`src/rtl/shifter_pkg.sv`:
```
// Shared definitions for the sequential barrel shifter: default sizes,
// operation encodings and controller state encoding.
package shifter_pkg;

    localparam int WIDTH_DEF = 16;
    localparam int AMT_W_DEF = 4;

    localparam logic [1:0] OP_SLL = 2'b00;
    localparam logic [1:0] OP_SRL = 2'b01;
    localparam logic [1:0] OP_SRA = 2'b10;
    localparam logic [1:0] OP_ROR = 2'b11;

    typedef enum logic [1:0] {
        IDLE  = 2'd0,
        SHIFT = 2'd1,
        DONE  = 2'd2
    } state_t;

endpackage

```
`src/rtl/shift_stage.sv`:
```
// One log2 stage of a barrel shifter: a single row of 2:1 muxes choosing
// between the operand and its 2^k-shifted candidate.
module mux_2_1 (
    input  logic a,
    input  logic b,
    input  logic sel,
    output logic y
);
    assign y = sel ? b : a;
endmodule

module shift_stage
    import shifter_pkg::*;
#(
    parameter int WIDTH = WIDTH_DEF,
    parameter int AMT_W = AMT_W_DEF,
    parameter int K_W   = (AMT_W > 1) ? $clog2(AMT_W) : 1
) (
    input  logic [WIDTH-1:0] data,
    input  logic [1:0]       op,
    input  logic [K_W-1:0]   k,
    input  logic             enable,
    output logic [WIDTH-1:0] result
);

    logic [AMT_W:0]     shamt;
    logic [WIDTH-1:0]   cand;

    assign shamt = (AMT_W + 1)'(1) << k;

    // SRA fills with the current MSB, which always equals the original sign.
    always_comb begin
        cand = data;
        case (op)
            OP_SLL:  cand = data << shamt;
            OP_SRL:  cand = data >> shamt;
            OP_SRA:  cand = WIDTH'($signed(data) >>> shamt);
            OP_ROR:  cand = (data >> shamt) | (data << (WIDTH - int'(shamt)));
            default: cand = data;
        endcase
    end

    for (genvar i = 0; i < WIDTH; i++) begin : g_mux
        mux_2_1 u_mux (
            .a   (data[i]),
            .b   (cand[i]),
            .sel (enable),
            .y   (result[i])
        );
    end

endmodule

```
`src/rtl/barrel_shift_ctrl.sv`:
```
// Sequential 16-bit barrel shifter controller: applies one log2 stage per
// clock through a single shared shift_stage row.
module barrel_shift_ctrl
    import shifter_pkg::*;
#(
    parameter int WIDTH = WIDTH_DEF,
    parameter int AMT_W = AMT_W_DEF
) (
    input  logic             clk,
    input  logic             rst,
    input  logic             in_valid,
    output logic             in_ready,
    input  logic [WIDTH-1:0] in_data,
    input  logic [AMT_W-1:0] in_amt,
    input  logic [1:0]       in_op,
    output logic             out_valid,
    input  logic             out_ready,
    output logic [WIDTH-1:0] out_data
);

    localparam int K_W = (AMT_W > 1) ? $clog2(AMT_W) : 1;
    localparam logic [K_W-1:0] K_LAST = K_W'(AMT_W - 1);

    state_t           state;
    state_t           state_nx;
    logic [K_W-1:0]   k;
    logic [WIDTH-1:0] data_r;
    logic [AMT_W-1:0] amt_r;
    logic [1:0]       op_r;
    logic [WIDTH-1:0] result_r;
    logic [WIDTH-1:0] stage_out;

    // Handshakes: a transfer happens on a rising edge where valid and ready
    // are both high; valid never depends on ready and ready on neither.
    assign in_ready  = (state == IDLE);
    assign out_valid = (state == DONE);
    assign out_data  = result_r;

    shift_stage #(
        .WIDTH (WIDTH),
        .AMT_W (AMT_W),
        .K_W   (K_W)
    ) u_stage (
        .data   (data_r),
        .op     (op_r),
        .k      (k),
        .enable (amt_r[k]),
        .result (stage_out)
    );

    always_comb begin
        state_nx = state;
        case (state)
            IDLE:    if (in_valid)   state_nx = SHIFT;
            SHIFT:   if (k == K_LAST) state_nx = DONE;
            DONE:    if (out_ready)  state_nx = IDLE;
            default: state_nx = IDLE;
        endcase
    end

    always_ff @(posedge clk) begin
        if (rst) begin
            state    <= IDLE;
            k        <= '0;
            data_r   <= '0;
            amt_r    <= '0;
            op_r     <= '0;
            result_r <= '0;
        end else begin
            state <= state_nx;
            case (state)
                IDLE: begin
                    if (in_valid) begin
                        data_r <= in_data;
                        amt_r  <= in_amt;
                        op_r   <= in_op;
                        k      <= '0;
                    end
                end
                SHIFT: begin
                    data_r <= stage_out;
                    // result_r only changes on the final stage so out_data
                    // keeps its last value while the next operand is shifting.
                    if (k == K_LAST) begin
                        result_r <= stage_out;
                        k        <= '0;
                    end else begin
                        k <= k + 1'b1;
                    end
                end
                default: ;
            endcase
        end
    end

endmodule

```
`config.mk`:
```
export PLATFORM = ihp-sg13g2
export DESIGN_NAME = barrel_shift_ctrl
export DESIGN_NICKNAME = d
export VERILOG_FILES = /design/src/rtl/shifter_pkg.sv /design/src/rtl/shift_stage.sv /design/src/rtl/barrel_shift_ctrl.sv
export SDC_FILE = /design/constraint.sdc
export NUM_CORES = 1
export LEC_CHECK = 0
export BUFFER_PORTS_ARGS = -buffer_cell sg13g2_buf_2
export CORE_MARGIN = 20
export CORE_UTILIZATION = 40
export DETAILED_ROUTE_END_ITERATION = 16
export HOLD_SLACK_MARGIN = 0.03
export SYNTH_ARGS = -nofsm -noshare
export SYNTH_HDL_FRONTEND = slang
export SYNTH_HIERARCHICAL = 1
export SYNTH_SLANG_ARGS = --single-unit
```
`constraint.sdc`:
```
create_clock -name clk -period 1.91 [get_ports clk]
set_clock_uncertainty 0.15 [all_clocks]
set_input_delay 0.2865 -clock clk [delete_from_list [all_inputs] [get_ports clk]]
set_output_delay 0.2865 -clock clk [all_outputs]
set_load 0.05 [all_outputs]
```
=== Word-level counts from Yosys, hierarchy flattened ===
Cells that the tools add are included.

* Flip-flop bits (word level): 42
* Input bits: 26
* Output and inout bits: 18
* Word-level logic and storage cells: 59

* $add $sub $neg: 2
* Magnitude comparators: 1
* Equal/unequal tests: 9
* Shift-type cells: 5
* Mux-type cells: 28
* Bitwise operators: 1
* Reductions and logical operators: 7

{| class="wikitable"
|+ Operators by type and width
! cell !! number
|-
| $pmux 16 s4 || 1
|-
| $pmux 16 s2 || 1
|-
| $shl 16x32->16 || 1
|-
| $mux 1 || 17
|-
| $mux 16 || 1
|-
| $or 16x16->16 || 1
|-
| $shl 16x5->16 || 1
|-
| $shr 16x5->16 || 1
|-
| $sshr 16x5->16 || 1
|-
| $mux 2 || 5
|-
| $eq 2x2->1 const B || 4
|-
| $pmux 2 s3 || 1
|-
| $reduce_and 2->1 || 3
|-
| $sub 5x5->6 const A || 1
|-
| $shl 1x2->5 const A || 1
|-
| $eq 2x1->1 const B || 2
|-
| $logic_not 2->1 || 2
|-
| $ne 2x2->1 const B || 2
|-
| $pmux 2 s2 || 1
|-
| $lt 2x3->1 const B || 1
|-
| $reduce_and 3->1 || 1
|-
| $add 2x1->2 const B || 1
|-
| $bmux 1 s2 || 1
|-
| $ne 2x1->1 const B || 1
|-
| $reduce_bool 2->1 || 1
|}

=== Logic depth before layout (Yosys ltp) ===
Gate-level depths: netlist (run 1).

* Word-level depth: 7
* Gate-level depth with buffers: 10
* Depth with buffers taken out: 8

=== Cells and area by module ===
Netlist (run 1), hierarchy kept.

{| class="wikitable"
|+ By module, submodules not included
! module !! instances !! cells an instance !! area an instance (µm²)
|-
| barrel_shift_ctrl || 1 || 218 || 4026.1
|-
| shift_stage || 1 || 154 || 1939.5
|-
| mux_2_1 || 16 || 1 || 18.1
|}

=== Least setup slack after synthesis (run 1) ===
No wires, ideal clock.

* Path kind: register to register
* From: register k[0]
* To: register data_r[11]
* Arrival time: 1.180 ns
* Required time: 1.634 ns
* Slack: 0.454 ns
* Stages on the path, launching flop included: 6
* Path buffers: 0
* Period minus slack after synthesis: 1.456 ns
* Cells stage by stage: dfrbpq_1 -> mux4_1 -> mux2_1 -> mux2_1 -> nand3b_1 -> a21oi_1

* Word-level cells in the longest chain between the ends: 7
* Elaborated cells between the ends (all ways): 12

{| class="wikitable"
|+ RTL lines
! element !! line !! RTL
|-
| from (decl) || barrel_shift_ctrl.sv:26 || <nowiki>logic [K_W-1:0] k;</nowiki>
|-
| from (signal assigned) || barrel_shift_ctrl.sv:88 || <nowiki>k <= k + 1'b1;</nowiki>
|-
| $shl 1x2->5 || shift_stage.sv:29 || <nowiki>assign shamt = (AMT_W + 1)'(1) << k;</nowiki>
|-
| $sub 5x5->6 || shift_stage.sv:38 || <nowiki>OP_ROR: cand = (data >> shamt) | (data << (WIDTH - int'(shamt)));</nowiki>
|-
| $shl 16x32->16 || shift_stage.sv:38 ||
|-
| $or 16x16->16 || shift_stage.sv:38 ||
|-
| $pmux 16 s4 || shift_stage.sv:34 || <nowiki>case (op)</nowiki>
|-
| $mux 1 (*) || shift_stage.sv:9 || <nowiki>assign y = sel ? b : a;</nowiki>
|-
| net stage_out[11] || barrel_shift_ctrl.sv:31 || <nowiki>logic [WIDTH-1:0] stage_out;</nowiki>
|-
| $pmux 16 s2 (*) || barrel_shift_ctrl.sv:71 || <nowiki>case (state)</nowiki>
|-
| to (signal assigned) || barrel_shift_ctrl.sv:74 || <nowiki>data_r <= in_data;</nowiki>
|-
| to (signal assigned) || barrel_shift_ctrl.sv:81 || <nowiki>data_r <= stage_out;</nowiki>
|-
| to (decl) || barrel_shift_ctrl.sv:27 || <nowiki>logic [WIDTH-1:0] data_r;</nowiki>
|}

Mark *: on every way through the listed nets, which the timed path passes. The rest lies on a longest branch. The select of a mux whose other input is x is not followed.
A chain may end at the register's enable or synchronous reset.

=== Worst setup path in the final report (run 1) ===
* From: register k[0]
* To: register data_r[12]

* Word-level cells in the longest chain between the ends: 7
* Elaborated cells between the ends (all ways): 12

{| class="wikitable"
|+ RTL lines
! element !! line !! RTL
|-
| $shl 1x2->5 (*) || shift_stage.sv:29 ||
|-
| $sub 5x5->6 || shift_stage.sv:38 ||
|-
| $shl 16x32->16 || shift_stage.sv:38 ||
|-
| $or 16x16->16 || shift_stage.sv:38 ||
|-
| $pmux 16 s4 (*) || shift_stage.sv:34 ||
|-
| net u_stage.cand[12] || shift_stage.sv:27 || <nowiki>logic [WIDTH-1:0] cand;</nowiki>
|-
| $mux 1 (*) || shift_stage.sv:9 ||
|-
| net stage_out[12] || barrel_shift_ctrl.sv:31 ||
|-
| $pmux 16 s2 (*) || barrel_shift_ctrl.sv:71 ||
|}

Marks and branches as above.

==> out/qor.txt, run 1 <==
Crit Reg-Reg Endpoint: data_r[12]
Hold WC Path Type: in2reg
critical path, cell by cell: buf_1 > buf_1 > nand2_1 > o21ai_1 > nor2_1 > a221oi_1 > mux2_1 > mux2_1 > nand3b_1 > a21oi_1
vias in the first global route: 3123
Pins Over Slew Limit: 0
initial core utilization: 0.414
Pwr Density: 291 nW/um^2
Critical-path top delay cell: dfrbpq_1
H-tree Lvls: 3
Worst Setup End Kind: register
count leader, synth: mux2_1
first-pass GRT wire length: 20.4 mm
origin of the critical flop-to-flop path: k[0]
worst endpoint required time: 1.87 ns
Synth area leaders: dfrbpq_1 (33%), mux2_1 (16%), mux4_1 (6.7%), a21oi_1 (6.1%), nor2b_1 (5.4%)
DR pass1 iterations: 4
max-fanout violation count: 0
reg2reg setup slack: 0.15 ns
RSZ-0062 raised after global routing: false
fraction of the yosys area taken by sequential cells: 0.329
CTS sink cnt: 42
Slew @ Worst Pin: 0.247 ns
Worst Setup Start Kind: register
Leak: 536 nW
DRT iter0 DRCs: 119
later-pin clock latency in the skew report: 0.24 ns
DR WL/cell: 25.9 um
Metal2 WL: 6.37 mm
Setup CP Type: reg2reg
status: finished clean
cts repair resizes: 0
top-area cell type share of the netlist area: 0.329
GR Overflow Total: 0
prevailing post-synth register cell: dfrbpq_1
Switch Pwr: 0.437 mW
share of layout cells above drive strength 1: 0.131
antenna violations before repair: 0
Syn Area/Cell: 16.1 sq um
core area: 15100 sq um
final WL: 13.1 mm
Crit Path Max Fanout: 7
Post-synth top cells: mux2_1 (56), a21oi_1 (42), dfrbpq_1 (42)
Int Power: 1.61 mW
# Post-CTS Setup Buffers: 0
final hold vios: 0
DIE AREA: 27200 sq um
Sequential Power Share: 0.623
I/O pins: 44
Worst-path clk slew: 0.05 ns
Vias/cell: 6.21
Metal3 wire length: 6.08 mm
FF-to-FF path depth: 10
# diodes: 0
number of cells on the worst hold path: 3
FMAX: 568 MHz
crit path DAT: 1.72 ns
Hold Crit Start: in_amt[1]
RD Place Congestion: 0.533
CTS Hold Buffers Added: 0
max_slew headroom: 0.901
logic gate share of total power: 0.185
leading area contributor after synthesis: dfrbpq_1
switch share: 0.214
CTS tree: done
Longest Clk Path Bufs: 2
Final setup viols: 0
Total GRT Usage: 0.0654
Final min period: 1.76 ns
CP max stage delay: 0.27 ns
CTS Buf Count: 9
die height: 165 um
Metal4 wire length: 620 um
Max Cap Viol: 0
I/O Buffers: 43
Core Rows: 32
area grow syn2layout: 12.4%
hold endpoint: amt_r[1]
number of nets in the layout: 526
antenna viol nets, final: 0
DP HPWL: 10.4 mm
DRC: 0
largest net degree at the start of global routing: 9
Yosys cell types: 32
Yosys reg bits: 42
Die W: 165 um
Synth warnings: 20
Synth Cell Area: 6260 sq um
total vias in the final route: 3130
VDD IR max: 3.94 mV
Synth Instances: 388
fin util: 0.466
clk root buf: buf_4
Sum Neg Setup Slack: 0 ns
Period Utilization, post-route: 0.921
clock share of power: 0.193
filler cell count: 903
tap cell count: 0
[metrics by stage]
step	setup slack, ns	instances	hold slack [ns]	total power, mW	cell area, sq um
after floorplan	0.454	429	0.135	1.58	6550
after global placement	0.232	489	0.153	1.66	6870
after detailed placement	0.184	489	0.159	1.66	6870
after CTS	0.167	504	0.0627	2.05	7030
after global routing	0.0244	504	0.0607	2.13	7030
final	0.151	504	0.0719	2.04	7030
[layer usage]
layer / up-vias / part of all wire / global-route usage
Metal2: 1414 / 0.49 / 0.157
Metal5: - / 0 / 0
Metal1: 1606 / - / -
Metal4: 0 / 0.047 / 0
Metal3: 110 / 0.46 / 0.110
[cells by family after synthesis]
kind of cell | share of synthesized area
AND/OR/NAND/NOR | 0.212
AO/OA/AOI/OAI | 0.140
multiplexers | 0.229
buffers and inverters | 0.0885
flip-flops | 0.329
other | 0.00116
[final cells by class]
class / instances / area, sq um / area share
clock buffer: 9 / 131 / 0.0186
clock inverter: 6 / 32.7 / 0.00465
inverter: 11 / 61.7 / 0.00877
multi-input combinational: 300 / 3640 / 0.517
sequential: 42 / 2060 / 0.293
tie: 42 / 305 / 0.0434
timing repair buffer: 94 / 806 / 0.115
[worst max path at each step]
stage	depth (start not counted)	end	slack [ns]	startpoint
5_1_grt	10	data_r[12]	0.02	k[0]
6_report	10	data_r[12]	0.15	k[0]
4_1_cts	10	data_r[12]	0.17	k[0]
3_5_place_dp	10	data_r[12]	0.18	k[0]
2_1_floorplan	5	data_r[11]	0.45	k[0]
3_3_place_gp	10	data_r[8]	0.23	k[0]
[flip-flops by register name, summed over array words and instances, names as in the netlist]
| register | count |
|---|---|
| amt_r | 4 |
| data_r | 16 |
| k | 2 |
| op_r | 2 |
| out_data | 16 |
| state | 2 |
[placed cells by master (no fill, tap or decap), types with 11 or more instances in the layout]
cell type / count
nand3_1: 13
inv_1: 16
nand2b_1: 14
mux2_1: 56
nor2_1: 11
mux4_1: 11
tiehi: 42
nor2b_1: 37
nand3b_1: 19
o21ai_1: 37
nand2_1: 20
buf_2: 46
buf_1: 45
a21oi_1: 42
dfrbpq_1: 42
[power by group through the flow]
stage               combinational, mW  sequential [mW]  clock [mW]
finish                          0.377             1.27       0.393
global route                    0.408             1.27       0.445
CTS                             0.373             1.27       0.410
detailed placement              0.371             1.29           0
global placement                0.370             1.29           0
floorplan                       0.314             1.27           0
[critical path, delay by kind of cell, from the launching register on]
| family | cells | cell delay, ns |
|---|---|---|
| mux | 2 | 0.26 |
| compound gates | 3 | 0.37 |
| flops | 1 | 0.27 |
| simple gates | 3 | 0.31 |
| buf+inv | 2 | 0.27 |
Power figures use the tool's default switching activity.
==> inputs of run 2 (changes only) <==
- RECOVER_POWER: not set -> 25
==> out/qor.txt, run 2 (synthesis results as in run 1) <==
first-pass GRT wire length: 20.4 mm (unchanged)
tap cell count: 0 (unchanged)
Period Utilization, post-route: 0.908 (-0.0130)
clk root buf: buf_4
antenna violations before repair: 0 (unchanged)
logic gate share of total power: 0.184 (about the same)
largest net degree at the start of global routing: 9 (unchanged)
CTS Buf Count: 9 (unchanged)
# diodes: 0 (unchanged)
crit path DAT: 1.70 ns (-0.02 ns)
Final min period: 1.73 ns (-0.0249 ns)
filler cell count: 913 (+1.1%)
Leak: 535 nW (-0.17%)
Critical-path top delay cell: dfrbpq_1
Longest Clk Path Bufs: 2 (unchanged)
status: finished clean
RD Place Congestion: 0.533 (unchanged)
DRC: 0 (unchanged)
dpl cell area: 6870 sq um (unchanged)
antenna viol nets, final: 0 (unchanged)
I/O Buffers: 43 (unchanged)
initial core utilization: 0.414 (unchanged)
GR Overflow Total: 0 (unchanged)
# Post-CTS Setup Buffers: 0 (unchanged)
DR pass1 iterations: 4 (unchanged)
DRT iter0 DRCs: 104 (-13%)
RSZ-0062 raised after global routing: false
most common cell after layout, fill and taps aside: buf_1
critical path, cell by cell: buf_1 > buf_1 > nand2_1 > and2_1 > mux4_1 > o21ai_1 > mux2_1 > mux2_1 > nand3b_1 > a21oi_1
most frequent cells in the layout: buf_1 (60), mux2_1 (56), a21oi_1 (42), dfrbpq_1 (42), tiehi (42)
later-pin clock latency in the skew report: 0.24 ns (about the same)
Crit path max-delay family: multiplexers
Slew @ Worst Pin: 0.247 ns (+0.000216 ns)
FMAX: 577 MHz (+1.4%)
Core Rows: 32 (unchanged)
area grow syn2layout: 11.9%
Final setup viols: 0 (unchanged)
clock share of power: 0.193 (about the same)
Die W: 165 um (unchanged)
VDD IR max: 4.56 mV (+16%)
CTS Hold Buffers Added: 0 (unchanged)
Hold WC Path Type: in2reg
core area: 15100 sq um (unchanged)
CTS tree: done
Vias/cell: 6.20 (about the same)
Int Power: 1.61 mW (about the same)
Max Cap Viol: 0 (unchanged)
Sequential Power Share: 0.623 (about the same)
Metal3 wire length: 6.01 mm (-1.1%)
Worst-path clk slew: 0.05 ns (about the same)
max-fanout violation count: 0 (unchanged)
Sum Neg Setup Slack: 0 ns (unchanged)
DP HPWL: 10.4 mm (unchanged)
H-tree Lvls: 3 (unchanged)
Metal2 WL: 6.40 mm (+0.49%)
Total GRT Usage: 0.0654 (unchanged)
Setup CP Type: reg2reg
CP max stage delay: 0.27 ns (about the same)
Switch Pwr: 0.437 mW (about the same)
DR WL/cell: 25.8 um (-0.36%)
max_slew headroom: 0.901 (about the same)
share of layout cells above drive strength 1: 0.101 (-0.0298)
die height: 165 um (unchanged)
switch share: 0.214 (about the same)
Metal4 wire length: 606 um (-2.3%)
DIE AREA: 27200 sq um (unchanged)
Pwr Density: 292 nW/um^2 (+0.38%)
Worst Setup End Kind: register
Pins Over Slew Limit: 0 (unchanged)
final hold vios: 0 (unchanged)
Buf+Inv Stages, Crit Path: 2 (unchanged)
final WL: 13.0 mm (-0.36%)
number of nets in the layout: 526 (unchanged)
total vias in the final route: 3127 (-0.096%)
Worst Setup Start Kind: register
I/O pins: 44 (unchanged)
final instance area: 7000 sq um (-0.39%)
worst endpoint required time: 1.87 ns (about the same)
vias in the first global route: 3123 (unchanged)
Crit Path Max Fanout: 8 (+1)
cts repair resizes: 0 (unchanged)
CTS sink cnt: 42 (unchanged)
==> run 2: changes by cell type in the layout (fill, tap and decap cells not counted) <==
cell | before | now
buf_1 | 45 | 60
buf_2 | 46 | 31
==> run 2: final timing paths <==
path,start,end,slack [ns],depth (start not counted)
hold / removal,in_amt[1],amt_r[1],0.07,3
setup reg to reg,k[0],data_r[9],0.18,10
setup / recovery,k[0],data_r[9],0.18,10
hold reg to reg,amt_r[2],amt_r[2],0.17,2
==> run 2: power by group through the flow <==
stage                     Combinational [mW]  Sequential, mW  Clock [mW]
after CTS                              0.373            1.27       0.410
after global placement                 0.370            1.29           0
after floorplan                        0.314            1.27           0
after global routing                   0.408            1.27       0.445
after detailed placement               0.371            1.29           0
final                                  0.377            1.27       0.394
==> run 2: cell type report <==
cell class              instances  area (sq um)  area share
tie cells                      42           305      0.0435
multi-input cells             300          3640       0.519
inverters                      11          61.7     0.00881
clock buffers                   9           131      0.0187
repair buffers                 94           778       0.111
clock inverters                 6          32.7     0.00466
flip-flops and latches         42          2060       0.294
==> run 2: routing by layer <==
layer,GRT usage,up-vias,share of wire
Metal5,0,-,0
Metal4,0,0,0.047
Metal3,0.110,114,0.46
Metal2,0.157,1404,0.49
Metal1,-,1609,-
==> run 2: through the flow <==
stage | power, mW | utilization | cells | setup WS, ns | hold slack [ns]
after global routing | 2.13 | 0.464 | 504 | 0.0244 | 0.0607
after floorplan | 1.58 | - | 429 | 0.454 | 0.135
after detailed placement | 1.66 | 0.455 | 489 | 0.184 | 0.159
after global placement | 1.66 | 0.455 | 489 | 0.232 | 0.153
final | 2.04 | 0.464 | 504 | 0.176 | 0.0724
after CTS | 2.05 | 0.466 | 504 | 0.167 | 0.0627
==> run 2: worst reg2reg max path: stages (launching register included) <==
cell and delay [ns]:
dfrbpq_1 0.27, buf_1 0.14, buf_1 0.17, nand2_1 0.14
and2_1 0.12, mux4_1 0.19, o21ai_1 0.05, mux2_1 0.13
mux2_1 0.10, nand3b_1 0.08, a21oi_1 0.08
==> inputs of run 3 (changes only) <==
- CORE_ASPECT_RATIO: not set -> 0.6
- PLACE_DENSITY: not set -> 0.66
- SLEW_MARGIN: not set -> 20
==> out/qor.txt, run 3 (synthesis results as in run 1) <==
status: finished clean
Pwr Density: 319 nW/um^2 (+9.4%)
Worst Setup Start Kind: register
core area: 14600 sq um (-3.1%)
crit path DAT: 1.64 ns (-0.06 ns)
die height: 137 um (-17%)
antenna violations before repair: 0 (unchanged)
cts repair resizes: 0 (unchanged)
DRC: 0 (unchanged)
VDD IR max: 3.10 mV (-32%)
Hold WS: 0.145 ns (+0.0729 ns)
DR pass1 iterations: 4 (unchanged)
Crit Path Max Fanout: 8 (unchanged)
fin util: 0.484 (+0.0197)
Slew @ Worst Pin: 0.234 ns (-0.0135 ns)
DRT iter0 DRCs: 192 (+85%)
share of layout cells above drive strength 1: 0.105 (+0.00376)
Period Utilization, post-route: 0.912 (+0.00362)
GR Util Metal3: 0.125 (+0.0158)
clk root buf: buf_8
Hold WC Path Type: in2reg
Final min period: 1.74 ns (+0.00691 ns)
I/O Buffers: 43 (unchanged)
most frequent cells in the layout: buf_1 (59), mux2_1 (56), a21oi_1 (42), dfrbpq_1 (42), tiehi (42)
DR WL/cell: 26.6 um (+2.9%)
filler cell count: 875 (-4.2%)
CTS tree: done
# diodes: 0 (unchanged)
Max Cap Viol: 0 (unchanged)
CTS Buf Count: 9 (unchanged)
Longest Clk Path Bufs: 2 (unchanged)
first-pass GRT wire length: 20.9 mm (+2.6%)
CTS Hold Buffers Added: 0 (unchanged)
RD Place Congestion: 0.515 (-3.5%)
Total GRT Usage: 0.0650 (-0.000436)
final hold vios: 0 (unchanged)
H-tree Lvls: 3 (unchanged)
Vias/cell: 6.17 (-0.49%)
GR Overflow Total: 0 (unchanged)
reg2reg setup slack: 0.17 ns (about the same)
placed insts: 490 (+0.20%)
multi-input logic area: 3640 sq um (unchanged)
Final setup viols: 0 (unchanged)
Pwr Total: 2.26 mW (+10%)
final instance area: 7080 sq um (+1.0%)
final std cells w/o fill: 505 (+0.20%)
Die W: 201 um (+22%)
tap cell count: 0 (unchanged)
largest net degree at the start of global routing: 9 (unchanged)
most common cell after layout, fill and taps aside: buf_1
pre-CTS WS: 0.241 ns (+0.0570 ns)
CTS sink cnt: 42 (unchanged)
area grow syn2layout: 13.1%
final worst slack: 0.169 ns (-0.00691 ns)
# Post-CTS Setup Buffers: 0 (unchanged)
Core Rows: 24 (-25%)
Leak: 503 nW (-6.0%)
final WL: 13.4 mm (+3.1%)
worst endpoint required time: 1.81 ns (-0.06 ns)
dpl cell area: 6860 sq um (-0.13%)
DP HPWL: 10.8 mm (+4.2%)
max-fanout violation count: 0 (unchanged)
Sum Neg Setup Slack: 0 ns (unchanged)
Worst Setup End Kind: register
vias in the first global route: 3245 (+3.9%)
DIE AREA: 27600 sq um (+1.2%)
number of nets in the layout: 527 (+0.19%)
RSZ-0062 raised after global routing: false
total vias in the final route: 3118 (-0.29%)
Metal2 Track Usage GR: 0.135 (-0.0224)
Reg area: 2060 sq um (unchanged)
Setup CP Type: reg2reg
Worst-path clk slew: 0.03 ns (-0.02 ns)
antenna viol nets, final: 0 (unchanged)
Metal4 Usage GRT: 0 (unchanged)
later-pin clock latency in the skew report: 0.18 ns (-0.06 ns)
initial core utilization: 0.428 (+0.0132)
Pins Over Slew Limit: 0 (unchanged)
FMAX: 574 MHz (-0.40%)
GRT busiest layer: Metal2
I/O pins: 44 (unchanged)
max_slew headroom: 0.907 (+0.00537)
-- run 3: cell count changes in the layout (fill, tap and decap cells not counted) --
cell | before | now
buf_1 | 60 | 59
buf_2 | 31 | 35
buf_4 | 10 | 0
buf_8 | 2 | 10
-- run 3: path summary, 6_finish.rpt --
check,depth (start not counted),from,endpoint
setup / recovery,10,k[0],data_r[14]
hold / removal,3,in_op[0],op_r[0]
setup reg to reg,10,k[0],data_r[14]
hold reg to reg,2,amt_r[2],amt_r[2]
-- run 3: layout make-up --
class | instances | area share
tie cells | 42 | 0.0431
flip-flops and latches | 42 | 0.291
clock buffers | 9 | 0.0300
multi-input cells | 300 | 0.514
repair buffers | 95 | 0.109
clock inverters | 6 | 0.00462
inverters | 11 | 0.00872
-- run 3: where the power goes --
group          switching, mW  internal [mW]
sequential            0.0430           1.23
combinational          0.188          0.196
clock                  0.240          0.355
-- run 3: worst max-delay path: stages (launching register included) --
cell,delay (ns)
dfrbpq_1,0.25
buf_1,0.19
buf_2,0.19
nand2_1,0.09
nand2b_1,0.07
nand4_1,0.18
nand4_1,0.08
mux2_1,0.13
mux2_1,0.10
nand3b_1,0.09
a21oi_1,0.09
-- run 3: layer usage --
metal / share of wire / wire, um / vias up
Metal4: 0.032 / 435 / 0
Metal2: 0.45 / 6100 / 1425
Metal5: 0 / 0 / -
Metal1: - / - / 1606
Metal3: 0.51 / 6900 / 87
